===== src/rtl/truth_table_capture_if.sv =====
// Capture-side bus for truth_table_capture: beat stream in, captured results out.
interface truth_table_capture_if #(
  parameter int unsigned N_IN  = 4,
  parameter int unsigned N_OUT = 2
);
  localparam int unsigned TW = N_OUT * (2 ** N_IN);

  logic            start;
  logic            vec_valid;
  logic [N_IN-1:0] vec_in;
  logic [N_OUT-1:0] resp_in;
  logic [TW-1:0]   exp_table;

  logic            busy;
  logic            done;
  logic [TW-1:0]   cap_table;
  logic [N_IN:0]   mismatch_cnt;
  logic            err_flag;
  logic [N_IN-1:0] first_err_idx;
  logic            seq_err;

  modport master (
    output start, vec_valid, vec_in, resp_in, exp_table,
    input  busy, done, cap_table, mismatch_cnt, err_flag, first_err_idx, seq_err
  );

  modport slave (
    input  start, vec_valid, vec_in, resp_in, exp_table,
    output busy, done, cap_table, mismatch_cnt, err_flag, first_err_idx, seq_err
  );
endinterface


===== src/rtl/truth_table_capture.sv =====
// Captures a DUT's responses for every input vector and compares them against an expected table.
module truth_table_capture #(
  parameter int unsigned N_IN  = 4,
  parameter int unsigned N_OUT = 2
) (
  input  logic                 clk,
  input  logic                 rst_n,
  truth_table_capture_if.slave bus
);
  localparam int unsigned DEPTH = 2 ** N_IN;
  localparam int unsigned TW    = N_OUT * DEPTH;
  localparam int unsigned OW    = $clog2(TW);
  localparam int unsigned CW    = N_IN + 1;

  typedef enum logic [1:0] {
    S_IDLE    = 2'd0,
    S_CAPTURE = 2'd1,
    S_DONE    = 2'd2
  } state_t;

  state_t          state_q, state_d;
  logic [N_IN-1:0] idx_q, idx_d;
  logic [CW-1:0]   count_q, count_d;
  logic [TW-1:0]   cap_q, cap_d;
  logic [CW-1:0]   mis_q, mis_d;
  logic            err_q, err_d;
  logic [N_IN-1:0] first_q, first_d;
  logic            seq_q, seq_d;
  logic            busy_q, busy_d;
  logic            done_q, done_d;
  logic [OW-1:0]   ofs_c;

  // Bit offset of the incoming vector's slot in the table.
  always_comb begin
    ofs_c = OW'(bus.vec_in) * OW'(N_OUT);
  end

  // State and result registers.
  always_ff @(posedge clk or negedge rst_n) begin
    if (!rst_n) begin
      state_q <= S_IDLE;
      idx_q   <= '0;
      count_q <= '0;
      cap_q   <= '0;
      mis_q   <= '0;
      err_q   <= 1'b0;
      first_q <= '0;
      seq_q   <= 1'b0;
      busy_q  <= 1'b0;
      done_q  <= 1'b0;
    end else begin
      state_q <= state_d;
      idx_q   <= idx_d;
      count_q <= count_d;
      cap_q   <= cap_d;
      mis_q   <= mis_d;
      err_q   <= err_d;
      first_q <= first_d;
      seq_q   <= seq_d;
      busy_q  <= busy_d;
      done_q  <= done_d;
    end
  end

  // Next-state and result update; results hold unless a pass starts or a beat is accepted.
  always_comb begin
    state_d = state_q;
    idx_d   = idx_q;
    count_d = count_q;
    cap_d   = cap_q;
    mis_d   = mis_q;
    first_d = first_q;
    seq_d   = seq_q;

    case (state_q)
      S_IDLE, S_DONE: begin
        if (bus.start) begin
          state_d = S_CAPTURE;
          idx_d   = '0;
          count_d = '0;
          cap_d   = '0;
          mis_d   = '0;
          first_d = '0;
          seq_d   = 1'b0;
        end
      end
      S_CAPTURE: begin
        if (bus.vec_valid) begin
          cap_d[ofs_c +: N_OUT] = bus.resp_in;
          if (bus.resp_in != bus.exp_table[ofs_c +: N_OUT]) begin
            mis_d = mis_q + CW'(1);
            if (mis_q == '0) begin
              first_d = bus.vec_in;
            end
          end
          if (bus.vec_in != idx_q) begin
            seq_d = 1'b1;
          end
          idx_d   = idx_q + N_IN'(1);
          count_d = count_q + CW'(1);
          if (count_q == CW'(DEPTH - 1)) begin
            state_d = S_DONE;
          end
        end
      end
      default: state_d = S_IDLE;
    endcase

    busy_d = (state_d == S_CAPTURE);
    done_d = (state_d == S_DONE);
    err_d  = (mis_d != '0);
  end

  assign bus.busy          = busy_q;
  assign bus.done          = done_q;
  assign bus.cap_table     = cap_q;
  assign bus.mismatch_cnt  = mis_q;
  assign bus.err_flag      = err_q;
  assign bus.first_err_idx = first_q;
  assign bus.seq_err       = seq_q;
endmodule

===== src/flat_wrapper.sv =====
// flat-port wrapper written by rule: the top's interface ports become plain ports
module truth_table_capture_flat 
#(
  parameter int unsigned N_IN  = 4,
  parameter int unsigned N_OUT = 2
)
  (clk, rst_n, bus_start, bus_vec_valid, bus_vec_in, bus_resp_in, bus_exp_table, bus_busy, bus_done, bus_cap_table, bus_mismatch_cnt, bus_err_flag, bus_first_err_idx, bus_seq_err);
  truth_table_capture_if #(.N_IN(N_IN), .N_OUT(N_OUT)) bus_i ();
  input  logic clk;
  input  logic rst_n;
  input wire logic [$bits(bus_i.start)-1:0] bus_start;
  input wire logic [$bits(bus_i.vec_valid)-1:0] bus_vec_valid;
  input wire logic [$bits(bus_i.vec_in)-1:0] bus_vec_in;
  input wire logic [$bits(bus_i.resp_in)-1:0] bus_resp_in;
  input wire logic [$bits(bus_i.exp_table)-1:0] bus_exp_table;
  output wire logic [$bits(bus_i.busy)-1:0] bus_busy;
  output wire logic [$bits(bus_i.done)-1:0] bus_done;
  output wire logic [$bits(bus_i.cap_table)-1:0] bus_cap_table;
  output wire logic [$bits(bus_i.mismatch_cnt)-1:0] bus_mismatch_cnt;
  output wire logic [$bits(bus_i.err_flag)-1:0] bus_err_flag;
  output wire logic [$bits(bus_i.first_err_idx)-1:0] bus_first_err_idx;
  output wire logic [$bits(bus_i.seq_err)-1:0] bus_seq_err;
  assign bus_i.start = bus_start;
  assign bus_i.vec_valid = bus_vec_valid;
  assign bus_i.vec_in = bus_vec_in;
  assign bus_i.resp_in = bus_resp_in;
  assign bus_i.exp_table = bus_exp_table;
  assign bus_busy = bus_i.busy;
  assign bus_done = bus_i.done;
  assign bus_cap_table = bus_i.cap_table;
  assign bus_mismatch_cnt = bus_i.mismatch_cnt;
  assign bus_err_flag = bus_i.err_flag;
  assign bus_first_err_idx = bus_i.first_err_idx;
  assign bus_seq_err = bus_i.seq_err;
  truth_table_capture #(.N_IN(N_IN), .N_OUT(N_OUT)) u_core (.clk(clk), .rst_n(rst_n), .bus(bus_i));
endmodule

===== config.mk =====
export PLATFORM = asap7
export DESIGN_NAME = truth_table_capture_flat
export DESIGN_NICKNAME = d
export VERILOG_FILES = /design/src/rtl/truth_table_capture_if.sv /design/src/rtl/truth_table_capture.sv /design/src/flat_wrapper.sv
export SDC_FILE = /design/constraint.sdc
export NUM_CORES = 1
export LEC_CHECK = 0
export BUFFER_PORTS_ARGS = -buffer_cell BUFx2_ASAP7_75t_R
export CAP_MARGIN = 20
export CORE_MARGIN = 1.5
export CORE_UTILIZATION = 35
export CORNER = TC
export CTS_CLUSTER_SIZE = 12
export DETAILED_ROUTE_END_ITERATION = 12
export GPL_ROUTABILITY_DRIVEN = 0
export PLACE_DENSITY = 0.63
export SLEW_MARGIN = 30
export SYNTH_ARGS = -nofsm -noshare
export SYNTH_HDL_FRONTEND = slang
export SYNTH_SLANG_ARGS = --single-unit

===== constraint.sdc =====
# times in ps, capacitances in fF
create_clock -name clk -period 495 [get_ports clk]
set_clock_uncertainty 20 [all_clocks]
set_input_delay 74.25 -clock clk [delete_from_list [all_inputs] [get_ports clk]]
set_output_delay 74.25 -clock clk [all_outputs]
set_load 5 [all_outputs]

===== asap7_excerpts/config.mk =====
# From asap7/config.mk (excerpt)
# A value set with ?= is a default, which the design's own settings replace.
export DONT_USE_CELLS          = *x1p*_ASAP7* *xp*_ASAP7*
export DONT_USE_CELLS          += SDF* ICG*
export MIN_ROUTING_LAYER       ?= M2
export MIN_CLK_ROUTING_LAYER   ?= M4
export MAX_ROUTING_LAYER       ?= M7

===== asap7_excerpts/tech.lef =====
# From asap7/lef/asap7_tech_1x_201209.lef (excerpt)
LAYER M1
  TYPE ROUTING ;
  DIRECTION VERTICAL ;
  PITCH 0.036 ;
  WIDTH 0.018 ;
END M1
LAYER M2
  TYPE ROUTING ;
  DIRECTION HORIZONTAL ;
  WIDTH 0.018 ;
  PITCH 0.045 0.036 ;
END M2
LAYER M3
  TYPE ROUTING ;
  DIRECTION VERTICAL ;
  PITCH 0.036 ;
  WIDTH 0.018 ;
END M3
LAYER M4
  TYPE ROUTING ;
  DIRECTION HORIZONTAL ;
  PITCH 0.048 ;
  WIDTH 0.024 ;
END M4
LAYER M5
  TYPE ROUTING ;
  DIRECTION VERTICAL ;
  PITCH 0.048 ;
  WIDTH 0.024 ;
END M5
LAYER M6
  TYPE ROUTING ;
  DIRECTION HORIZONTAL ;
  PITCH 0.064 ;
  WIDTH 0.032 ;
END M6
LAYER M7
  TYPE ROUTING ;
  DIRECTION VERTICAL ;
  PITCH 0.064 ;
  WIDTH 0.032 ;
  TYPE ROUTING ;
  DIRECTION VERTICAL ;
END M7
# From asap7/lef/asap7sc7p5t_28_R_1x_220121a.lef (excerpt)
SITE asap7sc7p5t
  CLASS CORE ;
  SIZE 0.054 BY 0.270 ;
END asap7sc7p5t

===== asap7_excerpts/setRC.tcl =====
# From asap7/setRC.tcl (excerpt)
# Resistance in kohm and capacitance in fF, per um of wire. Final timing uses extracted values instead.
set_layer_rc -layer M2 -resistance 4.62311E-02 -capacitance 1.84542E-01
set_layer_rc -layer M3 -resistance 3.63251E-02 -capacitance 1.53955E-01
set_layer_rc -layer M4 -resistance 2.03083E-02 -capacitance 1.89434E-01
set_layer_rc -layer M5 -resistance 1.93005E-02 -capacitance 1.71593E-01
set_layer_rc -layer M6 -resistance 1.18619E-02 -capacitance 1.76146E-01
set_layer_rc -layer M7 -resistance 1.25311E-02 -capacitance 1.47030E-01
set_wire_rc -signal -resistance 3.23151E-02 -capacitance 1.73323E-01
set_wire_rc -clock -resistance 5.13971E-02 -capacitance 1.44549E-01

===== asap7_excerpts/cells.lib =====
/* Excerpt of the cell library that the flow read, with its values unchanged. Cells: for some kinds
   of gate, the type with the most total area after synthesis (run 1). It also covers part of the
   worst setup path after layout (run 1). Some of that path's arcs have their delay table, in full.
   Where several tables fit an arc's edges, the slowest sets its delay; tables that set no delay on
   this path are left out. Further tables are examples, with their first few index points only.
   Units and nominal conditions, the same in each file, are given once. Everything else is left out.
   */
/* asap7/lib/NLDM/asap7sc7p5t_AO_RVT_TT_nldm_211120.lib.gz */
library (asap7sc7p5t_AO_RVT_TT_nldm_211120) {
  delay_model : table_lookup;
  capacitive_load_unit (1,ff);
  leakage_power_unit : "1pW";
  time_unit : "1ps";
  voltage_unit : "1V";
  nom_temperature : 25;
  nom_voltage : 0.7;
  operating_conditions (PVT_0P7V_25C) {
    process : 1;
    temperature : 25;
    voltage : 0.7;
  }
  lu_table_template (delay_template_7x7_x1) {
    variable_1 : input_net_transition;
    variable_2 : total_output_net_capacitance;
  }
  cell (AO21x1_ASAP7_75t_R) {
    area : 0.08748;
    leakage_power () {
      value : 121.333;
    }
    pin (Y) {
      direction : output;
      function : "(A1 * A2) + (B)";
      timing () {
        related_pin : "B";
        timing_sense : positive_unate;
        timing_type : combinational;
        when : "(!A1 * A2)";
        cell_rise (delay_template_7x7_x1) {
          index_1 ("5, 10, 20, 40, 80, 160, 320");
          index_2 ("0.72, 1.44, 2.88, 5.76, 11.52, 23.04, 46.08");
          values ( \
            "13.7514, 16.8361, 22.6744, 34.1131, 56.8478, 102.229, 192.947", \
            "15.5146, 18.6053, 24.4576, 35.9069, 58.6537, 104.035, 194.757", \
            "18.483, 21.5831, 27.4473, 38.9215, 61.6826, 107.088, 197.803", \
            "22.6296, 25.7789, 31.7062, 43.225, 65.9805, 111.4, 202.116", \
            "28.2606, 31.4882, 37.377, 48.9099, 71.7842, 117.224, 207.939", \
            "35.554, 38.9825, 44.9759, 56.4801, 79.2972, 124.937, 215.767", \
            "44.4972, 48.3504, 54.6345, 66.1689, 88.9844, 134.457, 225.524" \
          );
        }
      }
    }
    pin (A1) {
      direction : input;
      capacitance : 0.556025;
      rise_capacitance : 0.556025;
      fall_capacitance : 0.547479;
    }
    pin (A2) {
      direction : input;
      capacitance : 0.57002;
      rise_capacitance : 0.57002;
      fall_capacitance : 0.56961;
    }
    pin (B) {
      direction : input;
      capacitance : 0.570737;
      rise_capacitance : 0.56451;
      fall_capacitance : 0.570737;
    }
  }
}
/* asap7/lib/NLDM/asap7sc7p5t_INVBUF_RVT_TT_nldm_220122.lib.gz */
library (asap7sc7p5t_INVBUF_RVT_TT_nldm_211120) {
  cell (INVx1_ASAP7_75t_R) {
    area : 0.04374;
    leakage_power () {
      value : 51.1588;
    }
    pin (Y) {
      direction : output;
      function : "!A";
    }
    pin (A) {
      direction : input;
      capacitance : 0.619928;
      rise_capacitance : 0.619928;
      fall_capacitance : 0.619647;
    }
  }
}
/* asap7/lib/NLDM/asap7sc7p5t_OA_RVT_TT_nldm_211120.lib.gz */
library (asap7sc7p5t_OA_RVT_TT_nldm_211120) {
  lu_table_template (delay_template_7x7_x1) {
    variable_1 : input_net_transition;
    variable_2 : total_output_net_capacitance;
  }
  cell (OA21x2_ASAP7_75t_R) {
    area : 0.10206;
    pin (Y) {
      direction : output;
      function : "(A1 * B) + (A2 * B)";
      timing () {
        related_pin : "A1";
        timing_sense : positive_unate;
        timing_type : combinational;
        cell_fall (delay_template_7x7_x1) {
          index_1 ("5, 10, 20, 40, 80, 160, 320");
          index_2 ("1.44, 2.88, 5.76, 11.52, 23.04, 46.08, 92.16");
          values ( \
            "23.8591, 27.3456, 33.0815, 43.1277, 62.1637, 99.7438, 174.61", \
            "25.1168, 28.5936, 34.3381, 44.4101, 63.4601, 101.034, 175.903", \
            "27.6404, 31.1131, 36.8611, 46.9376, 66.0017, 103.549, 178.44", \
            "32.2388, 35.7356, 41.5246, 51.5884, 70.4543, 108.009, 182.874", \
            "39.1001, 42.8197, 48.804, 59.0562, 78.017, 115.582, 190.418", \
            "49.133, 53.105, 59.41, 69.9982, 89.3092, 126.96, 201.885", \
            "63.2581, 67.6833, 74.4906, 85.5832, 104.962, 142.539, 217.486" \
          );
        }
      }
    }
    pin (A1) {
      direction : input;
      capacitance : 0.554684;
      rise_capacitance : 0.547145;
      fall_capacitance : 0.554684;
    }
    pin (A2) {
      direction : input;
      capacitance : 0.584891;
      rise_capacitance : 0.583924;
      fall_capacitance : 0.584891;
    }
    pin (B) {
      direction : input;
      capacitance : 0.572654;
      rise_capacitance : 0.572654;
      fall_capacitance : 0.565111;
    }
  }
}
/* asap7/lib/NLDM/asap7sc7p5t_SEQ_RVT_TT_nldm_220123.lib */
library (asap7sc7p5t_SEQ_RVT_TT_nldm_220123) {
  power_lut_template (passive_power_template_7x1) {
    variable_1 : input_transition_time;
  }
  cell (DFFASRHQNx1_ASAP7_75t_R) {
    area : 0.37908;
    leakage_power () {
      value : 288.555;
    }
    pin (QN) {
      direction : output;
      function : "IQN";
    }
    pin (CLK) {
      direction : input;
      capacitance : 0.462899;
      rise_capacitance : 0.462899;
      fall_capacitance : 0.461096;
      internal_power () {
        when : "(!D * !RESETN * !SETN * !QN)";
        rise_power (passive_power_template_7x1) {
          index_1 ("5, 10, 20");
          values ( \
            "0.267014, 0.264108, 0.259228" \
          );
        }
      }
    }
    pin (D) {
      direction : input;
      capacitance : 0.561679;
      rise_capacitance : 0.561679;
      fall_capacitance : 0.558755;
    }
    pin (RESETN) {
      direction : input;
      capacitance : 0.73979;
      rise_capacitance : 0.73979;
      fall_capacitance : 0.737324;
    }
    pin (SETN) {
      direction : input;
      capacitance : 1.07945;
      rise_capacitance : 1.07724;
      fall_capacitance : 1.07945;
    }
    ff (IQN,IQNN) {
      clear : "!SETN";
      clocked_on : "CLK";
      next_state : "!D";
      preset : "!RESETN";
    }
  }
}
/* asap7/lib/NLDM/asap7sc7p5t_SIMPLE_RVT_TT_nldm_211120.lib.gz */
library (asap7sc7p5t_SIMPLE_RVT_TT_nldm_211120) {
  lu_table_template (delay_template_7x7_x1) {
    variable_1 : input_net_transition;
    variable_2 : total_output_net_capacitance;
  }
  cell (AND3x1_ASAP7_75t_R) {
    area : 0.08748;
    leakage_power () {
      value : 100.76;
    }
    pin (Y) {
      direction : output;
      function : "(A * B * C)";
    }
    pin (A) {
      direction : input;
      capacitance : 0.589755;
      rise_capacitance : 0.589102;
      fall_capacitance : 0.589755;
    }
    pin (B) {
      direction : input;
      capacitance : 0.553015;
      rise_capacitance : 0.553015;
      fall_capacitance : 0.541101;
    }
    pin (C) {
      direction : input;
      capacitance : 0.55229;
      rise_capacitance : 0.55229;
      fall_capacitance : 0.539277;
    }
  }
  cell (XNOR2x1_ASAP7_75t_R) {
    area : 0.17496;
    pin (Y) {
      direction : output;
      function : "(A * B) + (!A * !B)";
      timing () {
        related_pin : "B";
        timing_sense : positive_unate;
        timing_type : combinational;
        when : "A";
        cell_fall (delay_template_7x7_x1) {
          index_1 ("5, 10, 20, 40, 80, 160, 320");
          index_2 ("0.72, 1.44, 2.88, 5.76, 11.52, 23.04, 46.08");
          values ( \
            "17.3507, 19.8004, 24.2503, 32.6754, 49.1452, 81.8777, 147.213", \
            "19.1761, 21.5968, 26.0556, 34.4887, 50.9703, 83.7253, 149.04", \
            "22.696, 25.1206, 29.5674, 38.0097, 54.4997, 87.2699, 152.594", \
            "28.4958, 30.9651, 35.5032, 43.9435, 60.4816, 93.2513, 158.608", \
            "36.5114, 39.0664, 43.6352, 52.0927, 68.6626, 101.473, 166.807", \
            "47.3347, 50.1134, 54.8961, 63.4127, 79.9219, 112.735, 178.112", \
            "62.1633, 65.3265, 70.4781, 79.2042, 95.6688, 128.389, 193.74" \
          );
        }
      }
    }
    pin (A) {
      direction : input;
      capacitance : 1.51956;
      rise_capacitance : 1.48636;
      fall_capacitance : 1.51956;
    }
    pin (B) {
      direction : input;
      capacitance : 1.51635;
      rise_capacitance : 1.50544;
      fall_capacitance : 1.51635;
    }
  }
}

# Word level (Yosys, flattened, before mapping)

Cells that the tools add are included.

Input bits: 42
Register bits: 56
Output and inout port bits: 45
Logic and storage cells: 63

Equal/unequal tests: 12
Reductions and logical operators: 8
Add/subtract/negate cells: 4
Shifts and indexed selects: 3
Mux-type cells: 26

Operators with widths:

| operator                 | number |
|---|---|
| $mux W32                 | 2 |
| $pmux W32 S2             | 1 |
| $bwmux W32               | 1 |
| $shift A2 B7 Y32 const A | 1 |
| $shiftx A2 B7 Y32        | 1 |
| $shiftx A32 B6 Y2        | 1 |
| $mux W5                  | 5 |
| $mux W4                  | 5 |
| $pmux W5 S2              | 2 |
| $pmux W4 S2              | 2 |
| $add A5 B1 Y5 const B    | 2 |
| $neg A5 Y7               | 1 |
| $mux W2                  | 3 |
| $ne A2 B1 Y1 const B     | 3 |
| $eq A5 B4 Y1 const B     | 1 |
| $logic_not A5 Y1         | 1 |
| $reduce_and A5 Y1        | 1 |
| $reduce_bool A5 Y1       | 1 |
| $add A4 B1 Y4 const B    | 1 |
| $eq A2 B1 Y1 const B     | 2 |
| $eq A2 B2 Y1 const B     | 2 |
| $ne A2 B2 Y1 const B     | 2 |
| $ne A4 B4 Y1             | 1 |
| $pmux W2 S2              | 1 |
| 8 further kinds          | 10 |

# Depth between registers and ports, before layout

Gate-level depths: netlist (run 1).

Depth in word-level cells: 6
Mapped depth: 12
Depth with buffers taken out: 9

# Worst setup path before layout (run 1)

No wires, ideal clock.

Path kind: input-to-reg
Start: input port bus_vec_in[0]
End: register u_core.first_q[0], in the netlist u_core.bus.first_err_idx[0]
Stages on the path: 11
Data required time: 452.5 ps
Path slack: 94.3 ps
Library setup time: 22.5 ps
Data arrival time: 358.2 ps
Path buffers: 3
Cell sequence: BUFx6f BUFx12f OA211x2 OR4x1 OA33x2 XNOR2x1 AO21x2 BUFx6f NAND2x1 AO22x1 AO32x1

Word-level cells in the longest chain between the ends: 4
Elaborated cells between the ends (all ways): 8
Classes of those cells: eq/ne (2); shift (1); mux (4); reduce/logical (1)

RTL lines:

| item                                                                     | line                                                 | source |
|---|---|---|
| start: declaration                                                       | flat_wrapper.sv:13                                   | `input wire logic [$bits(bus_i.vec_in)-1:0] bus_vec_in;` |
| $shiftx A32 B6 Y2 / $mux W4 (equally long branches)                      | truth_table_capture.sv:90, truth_table_capture.sv:92 |  |
| $ne A2 B2 Y1 / $mux W4 (equally long branches)                           | truth_table_capture.sv:90                            | `if (bus.resp_in != bus.exp_table[ofs_c +: N_OUT]) begin` |
| $ne A2 B1 Y1 (no source line) / $mux W4 (equally long branches)          | n/a                                                  |  |
| $reduce_and A5 Y1 (no source line) / $pmux W4 S2 (equally long branches) | n/a                                                  |  |
| end signal: assignment                                                   | truth_table_capture.sv:58                            | `first_q <= first_d;` |
| end: declaration                                                         | truth_table_capture.sv:27                            | `logic [N_IN-1:0] first_q, first_d;` |

Several ways; a longest one is shown, not always the timed one. The select of a mux whose other input is x is not followed.
A chain may end at the register's enable or synchronous reset.

# Final worst setup path (run 1)

Start: input port bus_vec_in[0]
End: register u_core.mis_q[4], in the netlist u_core.bus.mismatch_cnt[4]

Word-level cells in the longest chain between the ends: 5

RTL lines:

| item                   | line                      | source |
|---|---|---|
| $shiftx A32 B6 Y2      | truth_table_capture.sv:90 |  |
| $ne A2 B2 Y1           | truth_table_capture.sv:90 |  |
| $mux W5                | truth_table_capture.sv:90 |  |
| $mux W5                | truth_table_capture.sv:88 | `if (bus.vec_valid) begin` |
| $pmux W5 S2            | truth_table_capture.sv:75 | `case (state_q)` |
| net u_core.mis_d[4]    | truth_table_capture.sv:25 | `logic [CW-1:0] mis_q, mis_d;` |
| end signal: assignment | truth_table_capture.sv:56 | `mis_q <= mis_d;` |
| end: declaration       | truth_table_capture.sv:25 |  |

The timed path passes the listed nets, and every way through them passes these cells.

# Cells and area after synthesis (run 1), for the excerpt's cell types

Instances and area:

| library cell     | number | area (um2) |
|---|---|---|
| DFFASRHQNx1      | 54     | 20.470 |
| INVx1            | 78     | 3.412 |
| AO21x1           | 31     | 2.712 |
| AND3x1           | 27     | 2.362 |
| OA21x2           | 12     | 1.225 |
| XNOR2x1          | 1      | 0.175 |
| other types (26) | 165    | 16.811 |
| all cells        | 368    | 47.166 |

# Slew, load and delay along the final worst setup path (run 1)

With extracted wires. A load is pins plus wire; the timer also models wire resistance, so a delay can differ from the table's value at that load.

Path kind: input-to-reg
Arrival at the input port: 74.2 ps

Arcs:

| library cell | timing arc | edges      | wire delay to the input (ps) | slew at the input (ps) | fanout | output load (fF) | cell delay (ps) |
|---|---|---|---|---|---|---|---|
| BUFx2        | A->Y       | rise->rise | 0.0                          | 0.1                    | 14     | 12.33            | 36.6 |
| BUFx6f       | A->Y       | rise->rise | 1.1                          | 61.3                   | 21     | 15.78            | 36.7 |
| NAND2x1      | A->Y       | rise->fall | 2.4                          | 31.5                   | 1      | 0.44             | 11.0 |
| OA211x2      | B->Y       | fall->fall | 0.0                          | 9.2                    | 1      | 0.59             | 34.2 |
| OA21x2       | A1->Y      | fall->fall | 0.0                          | 12.5                   | 1      | 0.60             | 23.7 |
| OA33x2       | A2->Y      | fall->fall | 0.0                          | 8.4                    | 1      | 1.70             | 41.8 |
| XNOR2x1      | B->Y       | fall->fall | 0.2                          | 17.9                   | 1      | 0.68             | 21.8 |
| AO21x2       | B->Y       | fall->fall | 0.1                          | 13.0                   | 12     | 10.48            | 43.0 |
| NAND2x1      | A->Y       | fall->rise | 3.8                          | 46.5                   | 4      | 3.21             | 35.3 |
| OA211x2      | A2->Y      | rise->rise | 0.4                          | 41.5                   | 1      | 0.70             | 33.8 |
| AO21x1       | B->Y       | rise->rise | 0.1                          | 11.9                   | 1      | 0.65             | 15.8 |

Data arrival time: 416.1 ps
Data required time: 517.8 ps
Path slack: 101.7 ps

==> results.json, run 1 <==
{
  "synthAdderAreaFrac_pct": 0,
  "ys_types": 32,
  "worstPathRequired_ps": 518,
  "whs_ps": 12.5,
  "multi_input_area_um2": 21.5,
  "slew_headroom_pct": 57.0,
  "finalCriticalPeriod_ps": 393,
  "slew_viol_final": 0,
  "synth_comb_area_leader": "compound AO/OA/AOI/OAI gates",
  "coreArea_um2": 131,
  "path_buf_inv": 2,
  "cts_root_buffer": "BUFx4",
  "synth_compound_area_share_pct": 22.6,
  "end_kind": "register",
  "start_kind": "primary input",
  "rows": 42,
  "grt_max_degree": 27,
  "wl_per_cell_um": 1.89,
  "fillers": 708,
  "drc": 0,
  "htree_levels": 2,
  "synth_xor_xnor_area_share_pct": 2.07,
  "syn_to_final_growth_pct": 24.5,
  "tns_ps": 0,
  "crit_fanout": 21,
  "dr_total_vias": 3759,
  "grt_use_total_pct": 6.43,
  "ys_warn_count": 1,
  "avgSynthCellArea_um2": 0.128,
  "ant_nets": 0,
  "syn_area_um2": 47.2,
  "worst_slew_pin_slew_ps": 138,
  "powerDensity_nw_per_um2": 10900,
  "die_x_um": 14.6,
  "final_common_cell": "BUFx2",
  "wl_m2_um": 423,
  "drt-initial-drc-count": 104,
  "grt_pass1_vias": 3437,
  "routed_wl_mm": 1.11,
  "clk_latency_ps": 59,
  "vdd_drop_max_mv": 3.12,
  "finalHoldViolCount": 0,
  "regArea_um2": 20.5,
  "clockBufferDepth": 2,
  "syn-instance-count": 368,
  "drt-vias-per-instance": 6.37,
  "synthArstFlopShare_pct": 100,
  "rsz0062_at_grt": "no",
  "top_layer": "M5",
  "clkSinkCount": 54,
  "critical_path_class": "in2reg",
  "drv_cap": 0,
  "grt_pass1_wl_mm": 1.78,
  "ys_seq_area_share_pct": 43.4,
  "cp_slowest_cell": "AO21x2",
  "p_leak_uw": 0.0405,
  "nets": 547,
  "crit_path_cell_trace": "BUFx2 -> BUFx6f -> NAND2x1 -> OA211x2 -> OA21x2 -> OA33x2 -> XNOR2x1 -> AO21x2 -> NAND2x1 -> OA211x2 -> AO21x1",
  "io_pins": 87,
  "route.m4.wl_um": 142,
  "cp.arrival_ps": 416,
  "synth_area_leaders": "DFFASRHQNx1, INVx1, AO21x1, AO32x1, AND3x1",
  "wl_m3_um": 511,
  "status": "finished, final reports clean",
  "max_stage_delay_ps": 43,
  "die-area_um2": 213,
  "yosys.area_share.simple_pct": 21.0,
  "fmax_mhz": 2540,
  "path_clk_slew_ps": 30,
  "yosys.area.top_type_share_pct": 43.4,
  "setup_viol": 0,
  "dieHeight_um": 14.6,
  "yosys_register_bits": 54,
  "start_util_pct": 36.0,
  "drtPass1Iterations": 4,
  "cts_buffers": 5,
  "antennaDiodeCount": 0,
  "hpwl_um": 902,
  "cts_tree": "done",
  "yosys.area.top_type": "DFFASRHQNx1",
  "mostFrequentLayoutCells": "BUFx2, INVx1, DFFASRHQNx1, TIEHIx1, AO21x1",
  "holdCritPathClass": "in2async",
  "crit_family": "compound AO/OA/AOI/OAI gates",
  "overflow": 0,
  "drive_gt1_share_pct": 32.0,
  "portBuffers": 86,
  "period_share_pct": 79.5,
  "synth_flop_cell": "DFFASRHQNx1"
}
-- per-stage QoR --
stage | std cells | setup WS [ps] | util [%] | area [um2] | total power, uW
after CTS | 590 | 105 | 44.8 | 58.7 | 647
after global routing | 590 | 96.8 | 44.8 | 58.7 | 668
after floorplan | 421 | 94.3 | - | 49.5 | 491
after detailed placement | 581 | 42.4 | 44.0 | 57.6 | 572
after global placement | 579 | 45.2 | 43.6 | 57.1 | 567
final | 590 | 102 | 44.8 | 58.7 | 642
-- synthesized netlist by cell type (all sizes together) (2+ instances only) --
library cell,instances
OR2,3
AOI21,9
OR3,17
DFFASRHQN,54
BUF,17
AO32,21
XNOR2,5
AND4,5
AO22,3
AND5,2
AO21,33
AND3,27
NAND2,22
AND2,19
OA211,15
OA21,12
INV,80
NOR2,7
OAI21,5
OR4,7
-- what timing repair did --
item / CTS / global route
setup buffers: 0 / 0
endpoints found under the hold margin: 13 / 0
gates resized for setup: 0 / 0
hold buffers: 1 / 0
-- cell families after synthesis --
kind of cell | after synthesis
AO/OA/AOI/OAI | 100
XOR/XNOR | 6
buffers and inverters | 97
flip-flops | 54
other | 1
AND/OR/NAND/NOR | 110
-- routing by layer --
metal | vias to the layer above | track usage, %
M1 | 1467 | -
M2 | 1972 | 14.6
M3 | 277 | 12.2
M4 | 43 | 3.07
M5 | 0 | 1.72
M6 | 0 | 0
M7 | - | 0
-- worst paths after layout --
kind / startpoint / endpoint / slack [ps] / cells past startpoint
max in group asynchronous: rst_n / u_core.bus.cap_table[2]$_DFFE_PN0P_ / 354 / 4
max: bus_vec_in[0] / u_core.bus.mismatch_cnt[4]$_DFF_PN0_ / 102 / 11
min reg2reg: u_core.count_q[2]$_DFFE_PN0P_ / u_core.count_q[2]$_DFFE_PN0P_ / 38 / 1
min: rst_n / u_core.bus.cap_table[8]$_DFFE_PN0P_ / 13 / 2
max reg2reg: u_core.bus.done$_DFF_PN0_ / u_core.bus.cap_table[30]$_DFFE_PN0P_ / 117 / 9
min in group clk: bus_resp_in[1] / u_core.bus.cap_table[17]$_DFFE_PN0P_ / 23 / 2
-- registers in the layout, summed over array words and instances, names as in the netlist --
register and count:
u_core.bus.cap_table 32, u_core.state_q 1, u_core.bus.err_flag 1, u_core.bus.done 1, u_core.idx_q 4, u_core.count_q 5
u_core.bus.first_err_idx 4, u_core.bus.mismatch_cnt 5, u_core.bus.seq_err 1
-- final cells by class --
| cell class | instances | area share, % |
|---|---|---|
| well taps | 84 | 4.17 |
| inverters | 80 | 6.04 |
| flip-flops and latches | 54 | 34.9 |
| tie cells | 54 | 4.02 |
| clock inverters | 1 | 0.124 |
| multi-input cells | 216 | 36.7 |
| repair buffers | 94 | 12.5 |
| clock buffers | 7 | 1.56 |
-- where the power goes --
| part | switching, uW | internal, uW | leakage (uW) |
|---|---|---|---|
| sequential | 33.0 | 187 | 0.00865 |
| clock | 40.3 | 36.2 | 0.00129 |
| combinational | 199 | 147 | 0.0306 |
| total | 272 | 370 | 0.0405 |
No activity file was read; power rests on OpenSTA's default activity.
==> run 2, diff against run 1 <==
clock period = 410 ps   (was 495 ps; I/O delays follow)
==> run 2 against run 1 <==
  * Register-to-register slack got worse by 57 ps
  * Power rose by 20%
  * Design area rose by 2.4%
  * Routed wire length rose by 4.9%
  * Global-route usage rose by 0.21 points
  * Non-clock buffer count rose by 17
  * Sequential share of layout area fell by 0.83 points
  * Die area did not move
  * Sequential cell count did not move
  * Critical path type unchanged
==> results.json, run 2 (same netlist as run 1, synthesis figures left out) <==
{
  "crit_fanout": 16,
  "period_share_pct": 86.3,
  "wl_per_cell_um": 1.92,
  "utilization_pct": 45.9,
  "nets": 564,
  "cts_root_buffer": "BUFx4",
  "clkSinkCount": 54,
  "finalHoldViolCount": 0,
  "mostFrequentLayoutCells": "BUFx2, INVx1, DFFASRHQNx1, TIEHIx1, AO21x1",
  "powerDensity_nw_per_um2": 12900,
  "overflow": 0,
  "setup_viol": 0,
  "path_clk_slew_ps": 29,
  "final_common_cell": "BUFx2",
  "routed_wl_mm": 1.17,
  "drc": 0,
  "ant_nets": 0,
  "grt_max_degree": 27,
  "r2r-start": "u_core.bus.done$_DFF_PN0_",
  "rows": 42,
  "critical_path_class": "in2reg",
  "fmax_mhz": 2830,
  "syn_to_final_growth_pct": 27.5,
  "postPlaceCellArea_um2": 59.2,
  "cts_tree": "done",
  "start_kind": "primary input",
  "vdd_drop_max_mv": 4.02,
  "start_util_pct": 36.0,
  "worstPathRequired_ps": 433,
  "crit_start": "bus_vec_in[0]",
  "largest_reg_flops": 32,
  "clk_latency_ps": 60,
  "holdCritPathClass": "in2async",
  "die-area_um2": 213,
  "drive_gt1_share_pct": 34.2,
  "htree_levels": 2,
  "coreArea_um2": 131,
  "end_kind": "register",
  "die_x_um": 14.6,
  "worst_slew_pin_slew_ps": 77.1,
  "cp.arrival_ps": 377,
  "p_leak_uw": 0.0422,
  "grt_pass1_wl_mm": 1.85,
  "drtPass1Iterations": 4,
  "drv_cap": 0,
  "drt-initial-drc-count": 107,
  "fin_area_um2": 60.1,
  "drt-vias-per-instance": 6.56,
  "clockBufferDepth": 2,
  "status": "finished, final reports clean",
  "cts_setup_buffers": 0,
  "io_pins": 87,
  "hpwl_um": 948,
  "whs_ps": 8.58,
  "rsz0062_at_grt": "no",
  "antennaDiodeCount": 0,
  "grt_use_total_pct": 6.65,
  "finalCriticalPeriod_ps": 354,
  "slew_headroom_pct": 75.9,
  "grt_pass1_vias": 3663,
  "dieHeight_um": 14.6,
  "portBuffers": 86,
  "cts_buffers": 5,
  "slew_viol_final": 0,
  "dr_total_vias": 3980
}
## run 2: cell types whose count changed in the layout (fill, tap and decap cells not counted), sizes merged
| cell | delta |
|---|---|
| INV | +1 |
| BUF | +16 |
## run 2: what timing repair did
item                      4_1_cts  5_1_grt
resized for setup               0        0
hold endpoints to repair        6        0
hold buffers                    2        0
## run 2: worst max-delay path, stage by stage
cell     delay, ps
BUFx2           23
BUFx6f          29
NAND2x1         11
OA211x2         34
OA21x2          24
OA33x2          42
XNOR2x1         22
AO21x2          43
NAND2x1         35
OA211x2         34
AO21x1          16
## run 2: layer usage
| metal | track usage (%) | up-vias | routed length (um) |
|---|---|---|---|
| M1 | - | 1501 | - |
| M2 | 14.8 | 2146 | 437 |
| M3 | 12.6 | 291 | 536 |
| M4 | 3.18 | 42 | 155 |
| M5 | 1.93 | 0 | 37 |
| M6 | 0 | 0 | 0 |
| M7 | 0 | - | 0 |
## run 2: layout make-up
class | count | area (um2)
Tap cell | 84 | 2.45
Clock buffer | 6 | 0.685
Timing Repair Buffer | 111 | 8.95
Inverter | 80 | 3.54
Multi-Input combinational cell | 216 | 21.5
Sequential cell | 54 | 20.5
Tie cell | 54 | 2.36
Clock inverter | 2 | 0.146
Fill cell | 702 | 70.9
## run 2: through the flow
| step | worst slack (ps) | instances | power, uW | TNS [ps] |
|---|---|---|---|---|
| floorplan | 22.1 | 421 | 592 | 0 |
| global placement | -1.15 | 594 | 691 | -2.62 |
| detailed placement | -4.99 | 597 | 697 | -16.1 |
| CTS | 60.1 | 607 | 777 | 0 |
| global route | 48.5 | 607 | 802 | 0 |
| finish | 56.1 | 607 | 773 | 0 |
## run 2: path summary, 6_finish.rpt
check / slack, ps / endpoint / depth (start not counted)
setup / recovery: 56 / u_core.bus.mismatch_cnt[4]$_DFF_PN0_ / 11
min in group clk: 13 / u_core.bus.cap_table[17]$_DFFE_PN0P_ / 2
max in group asynchronous: 310 / u_core.bus.first_err_idx[3]$_DFFE_PN0P_ / 4
hold reg to reg: 36 / u_core.count_q[2]$_DFFE_PN0P_ / 1
hold / removal: 9 / u_core.bus.mismatch_cnt[4]$_DFF_PN0_ / 3
setup reg to reg: 60 / u_core.bus.cap_table[31]$_DFFE_PN0P_ / 8
## run 2: report_power, final
group          switching, uW  internal, uW  leakage, uW
clock                   49.9          32.5     0.000989
sequential              40.2           226      0.00865
combinational            243           182       0.0326
